File: src/rtl/pipeline_sequencer_if.sv
// rtl/pipeline_sequencer_if.sv - pipeline stage fields in, stall/flush/freeze controls out
interface pipeline_sequencer_if #(parameter int CNT_W = 16);
  logic [5:0]       id_opcode;
  logic [4:0]       id_src1;
  logic [4:0]       id_src2;
  logic             id_single_src;
  logic [4:0]       exe_dest;
  logic [4:0]       mem_dest;
  logic             exe_wb_en;
  logic             mem_wb_en;
  logic             exe_mem_r_en;
  logic             branch_taken;
  logic             mem_req;
  logic             mem_ready;
  logic             freeze_pc;
  logic             bubble_exe;
  logic             flush_id;
  logic             freeze_all;
  logic [1:0]       swp_phase;
  logic [CNT_W-1:0] stall_cycles;

  modport master (
    output id_opcode, id_src1, id_src2, id_single_src, exe_dest, mem_dest,
           exe_wb_en, mem_wb_en, exe_mem_r_en, branch_taken, mem_req, mem_ready,
    input  freeze_pc, bubble_exe, flush_id, freeze_all, swp_phase, stall_cycles
  );

  modport slave (
    input  id_opcode, id_src1, id_src2, id_single_src, exe_dest, mem_dest,
           exe_wb_en, mem_wb_en, exe_mem_r_en, branch_taken, mem_req, mem_ready,
    output freeze_pc, bubble_exe, flush_id, freeze_all, swp_phase, stall_cycles
  );
endinterface

File: src/rtl/pipeline_sequencer.sv
// rtl/pipeline_sequencer.sv - stall/flush scheduler with SWP sequencing and memory-wait freeze
// Optional macro PIPELINE_SEQUENCER_FORWARDING_EN: only load-use matches stall.
module pipeline_sequencer #(
  parameter int CNT_W = 16
) (
  input logic                  clk,
  input logic                  rst,
  pipeline_sequencer_if.slave  bus
);

  typedef enum logic [1:0] {RUN, SWP2, MEM_WAIT} state_t;

  localparam logic [5:0] OP_SWP = 6'b111111;

  state_t           state_q, state_d;
  state_t           ret_q, ret_d;
  state_t           eff_state;
  logic [CNT_W-1:0] cnt_q, cnt_d;

  logic freeze_pc, bubble_exe, flush_id, freeze_all;
  logic [1:0] swp_phase;
  logic src1_live, src2_live, hz, mem_stall;

  assign src1_live = (bus.id_src1 != 5'd0);
  assign src2_live = (bus.id_src2 != 5'd0) && !bus.id_single_src;

`ifdef PIPELINE_SEQUENCER_FORWARDING_EN
  assign hz = bus.exe_mem_r_en &&
              ((src1_live && bus.id_src1 == bus.exe_dest) ||
               (src2_live && bus.id_src2 == bus.exe_dest));
`else
  assign hz = (src1_live && ((bus.exe_wb_en && bus.id_src1 == bus.exe_dest) ||
                             (bus.mem_wb_en && bus.id_src1 == bus.mem_dest))) ||
              (src2_live && ((bus.exe_wb_en && bus.id_src2 == bus.exe_dest) ||
                             (bus.mem_wb_en && bus.id_src2 == bus.mem_dest)));
`endif

  assign mem_stall = bus.mem_req && !bus.mem_ready;
  // MEM_WAIT acts on behalf of the state it interrupted
  assign eff_state = (state_q == MEM_WAIT) ? ret_q : state_q;

  always_comb begin
    state_d    = RUN;
    ret_d      = ret_q;
    freeze_pc  = 1'b0;
    bubble_exe = 1'b0;
    flush_id   = 1'b0;
    freeze_all = 1'b0;
    swp_phase  = 2'b00;
    if (rst) begin
      state_d = RUN;
      ret_d   = RUN;
    end else if (mem_stall) begin
      freeze_all = 1'b1;
      swp_phase  = (eff_state == SWP2) ? 2'b01 : 2'b00;
      state_d    = MEM_WAIT;
      ret_d      = eff_state;
    end else if (eff_state == SWP2) begin
      if (bus.branch_taken) begin
        flush_id   = 1'b1;
        bubble_exe = 1'b1;
      end else begin
        swp_phase = 2'b10;
      end
    end else begin
      if (bus.branch_taken) begin
        flush_id   = 1'b1;
        bubble_exe = 1'b1;
      end else if (hz) begin
        freeze_pc  = 1'b1;
        bubble_exe = 1'b1;
      end else if (bus.id_opcode == OP_SWP) begin
        swp_phase = 2'b01;
        freeze_pc = 1'b1;
        state_d   = SWP2;
      end
    end
  end

  always_comb begin
    cnt_d = cnt_q;
    if ((freeze_pc || freeze_all) && (cnt_q != {CNT_W{1'b1}}))
      cnt_d = cnt_q + 1'b1;
  end

  always_ff @(posedge clk) begin
    if (rst) begin
      state_q <= RUN;
      ret_q   <= RUN;
      cnt_q   <= '0;
    end else begin
      state_q <= state_d;
      ret_q   <= ret_d;
      cnt_q   <= cnt_d;
    end
  end

  assign bus.freeze_pc    = freeze_pc;
  assign bus.bubble_exe   = bubble_exe;
  assign bus.flush_id     = flush_id;
  assign bus.freeze_all   = freeze_all;
  assign bus.swp_phase    = swp_phase;
  assign bus.stall_cycles = cnt_q;

endmodule

File: src/flat_wrapper.sv
// flat-port wrapper written by rule: the top's interface ports become plain ports
module pipeline_sequencer_flat 
#(
  parameter int CNT_W = 16
)
  (clk, rst, bus_id_opcode, bus_id_src1, bus_id_src2, bus_id_single_src, bus_exe_dest, bus_mem_dest, bus_exe_wb_en, bus_mem_wb_en, bus_exe_mem_r_en, bus_branch_taken, bus_mem_req, bus_mem_ready, bus_freeze_pc, bus_bubble_exe, bus_flush_id, bus_freeze_all, bus_swp_phase, bus_stall_cycles);
  pipeline_sequencer_if #(.CNT_W(CNT_W)) bus_i ();
  input logic clk;
  input logic rst;
  input wire logic [$bits(bus_i.id_opcode)-1:0] bus_id_opcode;
  input wire logic [$bits(bus_i.id_src1)-1:0] bus_id_src1;
  input wire logic [$bits(bus_i.id_src2)-1:0] bus_id_src2;
  input wire logic [$bits(bus_i.id_single_src)-1:0] bus_id_single_src;
  input wire logic [$bits(bus_i.exe_dest)-1:0] bus_exe_dest;
  input wire logic [$bits(bus_i.mem_dest)-1:0] bus_mem_dest;
  input wire logic [$bits(bus_i.exe_wb_en)-1:0] bus_exe_wb_en;
  input wire logic [$bits(bus_i.mem_wb_en)-1:0] bus_mem_wb_en;
  input wire logic [$bits(bus_i.exe_mem_r_en)-1:0] bus_exe_mem_r_en;
  input wire logic [$bits(bus_i.branch_taken)-1:0] bus_branch_taken;
  input wire logic [$bits(bus_i.mem_req)-1:0] bus_mem_req;
  input wire logic [$bits(bus_i.mem_ready)-1:0] bus_mem_ready;
  output wire logic [$bits(bus_i.freeze_pc)-1:0] bus_freeze_pc;
  output wire logic [$bits(bus_i.bubble_exe)-1:0] bus_bubble_exe;
  output wire logic [$bits(bus_i.flush_id)-1:0] bus_flush_id;
  output wire logic [$bits(bus_i.freeze_all)-1:0] bus_freeze_all;
  output wire logic [$bits(bus_i.swp_phase)-1:0] bus_swp_phase;
  output wire logic [$bits(bus_i.stall_cycles)-1:0] bus_stall_cycles;
  assign bus_i.id_opcode = bus_id_opcode;
  assign bus_i.id_src1 = bus_id_src1;
  assign bus_i.id_src2 = bus_id_src2;
  assign bus_i.id_single_src = bus_id_single_src;
  assign bus_i.exe_dest = bus_exe_dest;
  assign bus_i.mem_dest = bus_mem_dest;
  assign bus_i.exe_wb_en = bus_exe_wb_en;
  assign bus_i.mem_wb_en = bus_mem_wb_en;
  assign bus_i.exe_mem_r_en = bus_exe_mem_r_en;
  assign bus_i.branch_taken = bus_branch_taken;
  assign bus_i.mem_req = bus_mem_req;
  assign bus_i.mem_ready = bus_mem_ready;
  assign bus_freeze_pc = bus_i.freeze_pc;
  assign bus_bubble_exe = bus_i.bubble_exe;
  assign bus_flush_id = bus_i.flush_id;
  assign bus_freeze_all = bus_i.freeze_all;
  assign bus_swp_phase = bus_i.swp_phase;
  assign bus_stall_cycles = bus_i.stall_cycles;
  pipeline_sequencer #(.CNT_W(CNT_W)) u_core (.clk(clk), .rst(rst), .bus(bus_i));
endmodule
File: config.mk
export PLATFORM = asap7
export DESIGN_NAME = pipeline_sequencer_flat
export DESIGN_NICKNAME = d
export VERILOG_FILES = /design/src/rtl/pipeline_sequencer_if.sv /design/src/rtl/pipeline_sequencer.sv /design/src/flat_wrapper.sv
export SDC_FILE = /design/constraint.sdc
export NUM_CORES = 1
export LEC_CHECK = 0
export BUFFER_PORTS_ARGS = -buffer_cell BUFx2_ASAP7_75t_R
export CELL_PAD_IN_SITES_DETAIL_PLACEMENT = 1
export CELL_PAD_IN_SITES_GLOBAL_PLACEMENT = 2
export CORE_MARGIN = 2.5
export CORE_UTILIZATION = 33
export CORNER = WC
export CTS_BUF_LIST = BUFx16f_ASAP7_75t_R
export DETAILED_ROUTE_END_ITERATION = 12
export HOLD_SLACK_MARGIN = 12.0
export PLACE_DENSITY_LB_ADDON = 0.25
export SLEW_MARGIN = 20
export SYNTH_ARGS = -nofsm -noshare
export SYNTH_HDL_FRONTEND = slang
export SYNTH_SLANG_ARGS = --single-unit
File: constraint.sdc
# times in ps, capacitances in fF
create_clock -name clk -period 1130 [get_ports clk]
set_input_delay 226 -clock clk [delete_from_list [all_inputs] [get_ports clk]]
set_output_delay 226 -clock clk [all_outputs]
set_load 0.5 [all_outputs]
Word level (Yosys, flattened, before mapping)
Index checks and enable logic that the tools add are counted.
Word-level totals
  logic and storage cells: 58
  output and inout port bits: 22
  bits of input ports: 35
  flip-flop bits (word level): 20
Operators by class
  add/subtract/negate cells: 1
  equality and inequality tests: 8
  reductions and logical operators: 18
  muxes and demuxes: 27
Operator list (number)
  $eq A5 B5 Y1: 4
  $mux W1: 18
  $mux W2: 9
  $add A16 B1 Y16 const B: 1
  $ne A16 B16 Y1 const B: 1
  $reduce_bool A5 Y1: 2
  $logic_and A1 B1 Y1: 9
  $eq A6 B6 Y1 const B: 1
  $logic_or A1 B1 Y1: 4
  $reduce_or A3 Y1: 1
  $eq A2 B1 Y1 const B: 1
  $eq A2 B2 Y1 const B: 1
  $logic_not A1 Y1: 2

Depth between registers and ports, before layout
Gate-level depths: netlist (run 1).
  word-level depth: 12
  depth in mapped cells: 10
  mapped depth without buffers: 8

Worst setup path before layout (run 1)
Ideal clock, no wire load.
  kind: input-to-output
  start point: in bus_id_src2[0]
  end point: out bus_swp_phase[0]
  arrival time: 477.3 ps
  slack: 426.7 ps
  buffers on the path: 0
  stages: 7
  path through: XNOR2x2 -> AND2x2 -> AND5x1 -> OA211x2 -> NOR2x1 -> AND3x1 -> AO21x1
On the way
  longest elaborated chain between the ends: 10
  elaborated cells on any way between the ends: 14
  classes of those cells: eq/ne (2); mux (5); reduce/logical (7)
RTL lines
  start, declared: RTL line flat_wrapper.sv:12  | input wire logic [$bits(bus_i.id_src2)-1:0] bus_id_src2;
  $eq A5 B5 Y1 (on tied branches): RTL line pipeline_sequencer.sv:34, pipeline_sequencer.sv:35
  $logic_and A1 B1 Y1 (on tied branches): RTL line pipeline_sequencer.sv:34, pipeline_sequencer.sv:35
  $logic_or A1 B1 Y1: RTL line pipeline_sequencer.sv:34  | (src2_live && ((bus.exe_wb_en && bus.id_src2 == bus.exe_dest) ||
  $logic_and A1 B1 Y1 *: RTL line pipeline_sequencer.sv:34
  $logic_or A1 B1 Y1 *: RTL line pipeline_sequencer.sv:33  | (bus.mem_wb_en && bus.id_src1 == bus.mem_dest))) ||
  $mux W2 *: RTL line pipeline_sequencer.sv:69  | end else if (hz) begin
  $mux W2 *: RTL line pipeline_sequencer.sv:66  | if (bus.branch_taken) begin
  $mux W2 *: RTL line pipeline_sequencer.sv:58  | end else if (eff_state == SWP2) begin
  $mux W2 *: RTL line pipeline_sequencer.sv:53  | end else if (mem_stall) begin
  $mux W2 *: RTL line pipeline_sequencer.sv:50  | if (rst) begin
  end, declared: RTL line flat_wrapper.sv:26  | output wire logic [$bits(bus_i.swp_phase)-1:0] bus_swp_phase;
Every way passes the cells marked *; elsewhere a longest branch is shown, timed or not.

Worst setup path in the final report (run 1)
  start point: in bus_id_src2[3]
  end point: out bus_swp_phase[0]
Same word-level chain as after synthesis.

==> impl_metrics.json, run 1 <==
{
  "status": "completed",
  "yosysSeqAreaShare_pct": 28.1,
  "hold_viol": 0,
  "dp_hpwl_um": 512,
  "slowest_stage": "AND5x1",
  "synth_compound_area_share_pct": 18.1,
  "synth_cell_types": 28,
  "worst_clock_skew_ps": 2.01,
  "fillerInstances": 405,
  "cts_tree": "done",
  "synth_top_area_share_pct": 28.1,
  "cts_max_level": 1,
  "layout-drive-gt1-share_pct": 45.3,
  "root_buffer": "BUFx16f",
  "cts_hold_buf": 0,
  "clk_path_buf_depth": 2,
  "grt_pass1_vias": 1799,
  "synth-simple-area-share_pct": 29.0,
  "fmaxAchievable_ghz": 1.27,
  "vias": 1683,
  "nets": 260,
  "grt_max_degree": 16,
  "die_y_um": 12.9,
  "area_growth_pct": 28.3,
  "synth-xor-area-share_pct": 15.5,
  "rsz0062_at_grt": "false",
  "yosysMostFrequentCell": "INVx1",
  "critPathMaxFanout": 3,
  "remaining_drc_errors": 0,
  "gp_congestion": 0.510,
  "syn_nets": 207,
  "ys_warn_count": 1,
  "netlist_top_cells_count": "INVx1 (27), DFFHQNx1 (20), XNOR2x2 (20)",
  "overflow": 0,
  "vias_per_cell": 6.03,
  "cts.sinks": 20,
  "ir_worst_vdd_mv": 0.568,
  "setup_viol": 0,
  "drv_cap": 0,
  "worstPathCellList": "BUFx2, INVx1, OA222x2, AND5x1, OA211x2, NOR2x1, AND3x1, AO21x1, BUFx2",
  "synthCells": 172,
  "min_path_type": "reg2reg",
  "r2r_slack_ps": 624,
  "cpMostUsedCell": "BUFx2",
  "start_kind": "input pin",
  "die_width_um": 12.9,
  "synth_area_leaders": "DFFHQNx1 (28%), XNOR2x2 (15%), AND3x1 (5.9%)",
  "post_drt_wl_per_cell_um": 2.10,
  "first_pass_iters": 3,
  "finalCritPeriodShare_pct": 69.5,
  "slew_headroom_pct": 51.1,
  "portBuffers": 55,
  "cellLeakagePower_nw": 335,
  "fin_tns_setup_ps": 0,
  "io_pins": 57,
  "timing.hold.ws_ps": 81.8,
  "cpPeakStageDelay_ps": 62,
  "p_per_area_mw_per_mm2": 1700,
  "tightest_slew_ps": 157,
  "avgSynthCellArea_um2": 0.121,
  "num_antenna_cells": 0,
  "cts_resized": 0,
  "synth_largest_area_cell": "DFFHQNx1",
  "routed_wl_um": 585,
  "cp.required_ps": 904,
  "rows": 28,
  "synthAdderAreaFrac_pct": 0,
  "worst-setup-path-type": "in2out",
  "synth_comb_area_leader": "simple AND/OR/NAND/NOR gates",
  "synth_flop_cell": "DFFHQNx1",
  "insertion_delay_ps": 51,
  "die_area_um2": 167,
  "cp.arrival_ps": 560,
  "period_minus_slack_ps": 786,
  "grt_pass1_wl_um": 897,
  "async_reset_ff_share_pct": 0,
  "slew_violations": 0,
  "setup.worst_path.end_class": "output pin",
  "path_clk_slew_ps": 15,
  "grt_usage_pct": 4.26,
  "drtIter0Drc": 16,
  "cts_setup_buffers": 0,
  "synth-seq-cells": 20,
  "antenna_left": 0,
  "cts_made_buffers": 3,
  "core_area_um2": 59.6,
  "start_util_pct": 34.8,
  "synth_area_um2": 20.7
}
[flip-flops by register name, summed over array words and instances, names as in the netlist]
register and flops:
u_core.bus.stall_cycles 16, u_core.ret_q 2, u_core.state_q 2
[power by group]
| group | switching, W | total [W] | internal, W |
|---|---|---|---|
| sequential | 0.000000156 | 0.0000171 | 0.0000168 |
| combinational | 0.00000311 | 0.00000765 | 0.00000428 |
| clock | 0.00000610 | 0.0000205 | 0.0000143 |
[final cells by class]
cell class	instances	area, um2	share of cell area (%)
Inverter	27	1.18	4.44
Multi-Input combinational cell	118	13.0	48.8
Timing Repair Buffer	55	4.01	15.1
Sequential cell	20	5.83	21.9
Clock buffer	3	0.962	3.62
Tap cell	56	1.63	6.14
[metal layers]
metal | routed length, um | vias up | track usage (%) | part of all wire, %
M4 | 85 | 44 | 3.76 | 15
M3 | 254 | 87 | 8.19 | 43
M5 | 49 | 0 | 2.03 | 8.4
M7 | 0 | - | 0 | 0
M6 | 0 | 0 | 0 | 0
M2 | 195 | 868 | 7.05 | 33
M1 | - | 684 | - | -
[cells in the final DEF, fill, tap and decap left out, types with 2 or more instances in the layout]
| cell | count |
|---|---|
| AND2x2 | 8 |
| OA211x2 | 4 |
| OR4x1 | 2 |
| XNOR2x2 | 20 |
| NAND2x1 | 5 |
| NOR2x1 | 13 |
| OR5x1 | 4 |
| OA21x2 | 6 |
| AO21x1 | 11 |
| AOI211x1 | 3 |
| OR3x1 | 9 |
| AOI21x1 | 4 |
| DFFHQNx1 | 20 |
| AND3x1 | 14 |
| OR2x2 | 2 |
| BUFx2 | 55 |
| BUFx16f | 3 |
| AND4x1 | 5 |
| INVx1 | 27 |
[cells by family after synthesis]
logic type,Yosys count
AO/OA/AOI/OAI,33
XOR/XNOR,20
buffers and inverters,34
flip-flops,20
AND/OR/NAND/NOR,65
[path summary, 6_finish.rpt]
path                                endpoint                       start  depth (start not counted)
hold / removal               u_core.ret_q[0]             u_core.ret_q[0]                          1
setup / recovery            bus_swp_phase[0]              bus_id_src2[3]                          9
hold reg to reg              u_core.ret_q[0]             u_core.ret_q[0]                          1
setup reg to reg  u_core.bus.stall_cycles[0]  u_core.bus.stall_cycles[0]                          6
[stage by stage]
stage	power, W	cell area (um2)	util, %	setup WS, ps	std cells
after global placement	0.0000250	25.6	43.0	347	276
after floorplan	0.0000224	20.7	-	427	172
after global routing	0.0000461	26.6	44.6	331	279
after CTS	0.0000454	26.6	44.6	343	279
final	0.0000452	26.6	44.6	344	279
after detailed placement	0.0000252	25.6	43.0	344	276
[critical path: cells and delay by family]
family | cells | cell delay, ps
and+or+nand+nor | 3 | 117
buffers and inverters | 3 | 83
AOI/OAI and AO/OA | 3 | 132
Power figures use the tool's default switching activity.
==> inputs of run 2 (changes only) <==
ABC_AREA = 1   (was unset)
CORE_UTILIZATION = 34   (was 33)
clock period = 730 ps   (was 1130 ps; I/O delays follow)
==> impl_metrics.json, run 2 <==
{
  "status": "completed",
  "setup_ws_ps": 128,
  "grt_pass1_wl_mm": 1.09,
  "avgSynthCellArea_um2": 0.115,
  "fillerInstances": 615,
  "path_clk_slew_ps": 15,
  "syn_nets": 300,
  "drtIter0Drc": 42,
  "synth_top_area_share_pct": 19.2,
  "synth_cell_types": 30,
  "switching_share_pct": 26.6,
  "synth_area_um2": 30.4,
  "p_per_area_mw_per_mm2": 2100,
  "hold_viol": 0,
  "io_pins": 57,
  "comb_power_share_pct": 22.5,
  "pwr-share-seq_pct": 34.1,
  "num_antenna_cells": 0,
  "cp.required_ps": 584,
  "r2r.worst_path.cells": 11,
  "cellLeakagePower_nw": 417,
  "slew_headroom_pct": 33.2,
  "grt_usage_pct": 4.00,
  "ir_worst_vdd_mv": 1.39,
  "core_area_um2": 86.3,
  "grt_max_degree": 19,
  "overflow": 0,
  "hold_depth": 1,
  "netlist_top_cells_count": "INVx1 (54), NAND2x1 (27), AOI21x1 (22), NOR2x1 (22), DFFHQNx1 (20)",
  "routed_wl_um": 674,
  "rows": 34,
  "die_width_um": 14.5,
  "rsz0062_at_grt": "false",
  "slew_violations": 0,
  "critPathMaxFanout": 3,
  "area_growth_pct": 20.4,
  "dp_hpwl_um": 582,
  "first_pass_iters": 4,
  "cts_made_buffers": 3,
  "insertion_delay_ps": 51,
  "register_area_um2": 5.83,
  "setup_viol": 0,
  "gp_congestion": 0.523,
  "antenna_left": 0,
  "cp.arrival_ps": 456,
  "synth_area_leaders": "DFFHQNx1 (19%), AOI21x1 (8.4%), XOR2x2 (8.4%)",
  "stdcell_count": 384,
  "nets": 352,
  "worst_clock_skew_ps": 2.06,
  "layout-drive-gt1-share_pct": 32.0,
  "largest_reg_flops": 16,
  "die_area_um2": 209,
  "place_inst": 380,
  "cts.sinks": 20,
  "yosysMostFrequentCell": "INVx1",
  "cts_max_level": 1,
  "yosysSeqAreaShare_pct": 19.2,
  "p_switching_w": 0.0000204,
  "finalCritPeriodShare_pct": 82.5,
  "synth-seq-cells": 20,
  "synth_flop_cell": "DFFHQNx1",
  "clk_path_buf_depth": 2,
  "vias": 2183,
  "root_buffer": "BUFx16f",
  "setup.worst_path.end_class": "output pin",
  "die_y_um": 14.5,
  "drv_cap": 0,
  "final_cell_mix": "BUFx2 (56), INVx1 (54), NAND2x1 (27)",
  "synthCells": 265,
  "place_ws_ps": 125,
  "worst-setup-path-type": "in2out",
  "cts_resized": 0,
  "period_minus_slack_ps": 602,
  "fmaxAchievable_ghz": 1.66,
  "cts_setup_buffers": 0,
  "synth_largest_area_cell": "DFFHQNx1",
  "min_path_type": "reg2reg",
  "layout_commonest_cell": "BUFx2",
  "multi_input_area_um2": 21.0,
  "vias_per_cell": 5.68,
  "cts_tree": "done",
  "async_reset_ff_share_pct": 0,
  "start_util_pct": 35.2,
  "post-route-util_pct": 42.4,
  "cts_hold_buf": 0,
  "grt_pass1_vias": 2197,
  "start_kind": "input pin",
  "post_drt_wl_per_cell_um": 1.76,
  "clockPowerShare_pct": 43.3,
  "tightest_slew_ps": 214,
  "ys_warn_count": 1,
  "portBuffers": 55,
  "remaining_drc_errors": 0,
  "p_int_w": 0.0000560,
  "fin_tns_setup_ps": 0
}
[run 2: cell count changes after synthesis, sizes merged, moves of 7 or more]
| cell | change |
|---|---|
| INV | +32 |
| NAND3 | +16 |
| OAI21 | +17 |
| NOR2 | +12 |
| AOI21 | +18 |
| AND3 | -9 |
| XOR2 | +16 |
| NAND2 | +26 |
| NOR3 | +7 |
| XNOR2 | -19 |
[run 2: logic make-up after synthesis]
family                 share of synthesized area (%)
buffers and inverters                           11.8
AND/OR/NAND/NOR                                 37.9
AO/OA/AOI/OAI                                   22.2
flip-flops                                      19.2
XOR/XNOR                                        8.97
[run 2: metrics by stage]
step                      instance area (um2)  hold WS [ps]   power, W
after detailed placement                 35.6          79.4  0.0000444
final                                    36.6          79.3  0.0000768
after floorplan                          30.4          76.2  0.0000399
after CTS                                36.6          80.3  0.0000776
after global routing                     36.6          82.8  0.0000791
after global placement                   35.6          78.6  0.0000443
[run 2: per-layer routing]
layer	global-route usage, %	routed length, um	up-vias
M4	1.50	46	33
M1	-	-	936
M2	9.36	299	1141
M5	1.54	38	0
M7	0	0	-
M6	0	0	0
M3	7.13	290	73
[run 2: final cells by class]
class / instances / area share (%)
well taps: 68 / 5.42
inverters: 59 / 7.33
clock inverters: 1 / 0.199
repair buffers: 56 / 11.2
multi-input cells: 177 / 57.3
clock buffers: 3 / 2.63
flip-flops and latches: 20 / 15.9
[run 2: worst paths after layout]
path	start	endpoint	slack (ps)
worst min-delay path	u_core.bus.stall_cycles[15]	u_core.bus.stall_cycles[15]	79
worst max-delay path	bus_mem_dest[1]	bus_swp_phase[0]	128
worst min register to register	u_core.bus.stall_cycles[15]	u_core.bus.stall_cycles[15]	79
worst max register to register	u_core.bus.stall_cycles[0]	u_core.bus.stall_cycles[5]	203
[run 2: power by group through the flow]
stage	combinational [W]	sequential, W	clock (W)
finish	0.0000173	0.0000262	0.0000333
floorplan	0.0000130	0.0000269	0
global placement	0.0000174	0.0000269	0
CTS	0.0000176	0.0000262	0.0000338
global route	0.0000185	0.0000262	0.0000344
detailed placement	0.0000175	0.0000269	0
[run 2: worst max-delay path, stage by stage]
cell and delay (ps):
BUFx2 31, INVx1 33, NAND2x1 21, NAND2x1 21, NOR2x1 22, NAND3x1 28
AOI21x1 26, NOR2x1 27, AND3x1 46, AO21x1 27, BUFx2 26
==> inputs of run 3 (changes only) <==
CORE_UTILIZATION = 30   (was 34)
clock period = 500 ps   (was 730 ps; I/O delays follow)
==> impl_metrics.json, run 3 (synthesis results as in run 2) <==
{
  "rsz0062_at_grt": "true",
  "layout_commonest_cell": "BUFx2",
  "start_kind": "input pin",
  "clk_path_buf_depth": 2,
  "slew_violations": 0,
  "tightest_slew_ps": 115,
  "ir_worst_vdd_mv": 1.44,
  "gp_congestion": 0.522,
  "worst-setup-path-type": "in2out",
  "die_y_um": 15.1,
  "critPathMaxFanout": 5,
  "portBuffers": 55,
  "cts_made_buffers": 3,
  "hold_viol": 0,
  "insertion_delay_ps": 51,
  "min_path_type": "reg2reg",
  "fmaxAchievable_ghz": 2.04,
  "largest_reg_flops": 16,
  "status": "completed",
  "drv_cap": 0,
  "cp.arrival_ps": 391,
  "cellLeakagePower_nw": 467,
  "die_width_um": 15.1,
  "io_pins": 57,
  "fillerInstances": 661,
  "setup_viol": 0,
  "start_util_pct": 31.3,
  "setup.worst_path.end_class": "output pin",
  "root_buffer": "BUFx16f",
  "design_power_total_w": 0.000114,
  "period_minus_slack_ps": 491,
  "cts_tree": "done",
  "post_drt_wl_per_cell_um": 1.73,
  "drtIter0Drc": 15,
  "slew_headroom_pct": 64.1,
  "p_per_area_mw_per_mm2": 2920,
  "cp.required_ps": 400,
  "rows": 36,
  "final_cell_mix": "BUFx2 (75), INVx1 (48), NAND2x1 (27)",
  "grt_max_degree": 14,
  "stdcell_count": 416,
  "vias_per_cell": 5.57,
  "finalCritPeriodShare_pct": 98.2,
  "num_antenna_cells": 0,
  "cts_max_level": 1,
  "path_clk_slew_ps": 15,
  "worst_clock_skew_ps": 2.51,
  "grt_pass1_vias": 2345,
  "routed_wl_um": 718,
  "grt_usage_pct": 3.88,
  "core_area_um2": 97.1,
  "cts.sinks": 20,
  "remaining_drc_errors": 0,
  "layout-drive-gt1-share_pct": 39.2,
  "antenna_left": 0,
  "die_area_um2": 227,
  "first_pass_iters": 2,
  "nets": 380,
  "area_growth_pct": 28.8,
  "overflow": 0,
  "place_inst": 403,
  "dp_hpwl_um": 630,
  "grt_pass1_wl_mm": 1.16,
  "vias": 2317
}
## run 3: changes by cell type in the layout (fill, tap and decap cells not counted), sizes merged
cell	change
BUF	+28
## run 3: metal layers
metal / track usage [%] / routed length [um] / up-vias
M7: 0 / 0 / -
M6: 0 / 0 / 0
M5: 1.63 / 40 / 0
M4: 2.45 / 80 / 29
M3: 7.41 / 323 / 78
M2: 7.56 / 274 / 1218
M1: - / - / 992
## run 3: critical path, cell delays in order
cell and delay [ps]:
BUFx2 35, XOR2x2 57, NOR3x1 20, NAND2x1 29, AOI21x1 27, NOR2x1 24, AND3x1 43, AO21x1 26
BUFx2 27
## run 3: layout make-up
type                    instances  area (um2)  share of cell area [%]
clock buffers                   3       0.962                    2.46
clock inverters                 1      0.0583                   0.149
inverters                      59        2.77                    7.08
multi-input cells             177        21.0                    53.6
flip-flops and latches         20        5.83                    14.9
well taps                      72        2.10                    5.37
repair buffers                 84        6.43                    16.4
## run 3: final timing paths
check,from,endpoint,slack (ps),depth (start not counted)
setup / recovery,bus_id_src2[1],bus_swp_phase[0],9,9
hold / removal,u_core.bus.stall_cycles[15],u_core.bus.stall_cycles[15],81,1
setup reg to reg,u_core.bus.stall_cycles[0],u_core.bus.stall_cycles[4],35,12
hold reg to reg,u_core.bus.stall_cycles[15],u_core.bus.stall_cycles[15],81,1
## run 3: where the power goes
group | internal [W] | switching, W
logic | 0.0000128 | 0.0000149
clock network | 0.0000329 | 0.0000151
registers | 0.0000380 | 0.000000172
## run 3: per-stage QoR
step | hold slack [ps] | TNS [ps] | utilization, % | setup WS, ps | cell area (um2)
2_1_floorplan | 76.2 | 0 | - | 52.5 | 30.4
3_3_place_gp | 78.7 | -5.20 | 38.4 | -5.20 | 37.3
3_5_place_dp | 81.0 | -5.13 | 38.4 | -5.13 | 37.3
4_1_cts | 81.2 | 0 | 39.7 | 0.522 | 38.5
5_1_grt | 83.9 | -7.68 | 40.3 | -7.68 | 39.1
6_report | 80.6 | 0 | 40.3 | 9.13 | 39.1
## run 3: what timing repair did
action | CTS | global route
setup buffers | 2 | 7
gates resized for setup | 3 | 6
hold buffers | 0 | 0
endpoints found under the setup margin | 1 | 6
pin swaps | 3 | 3
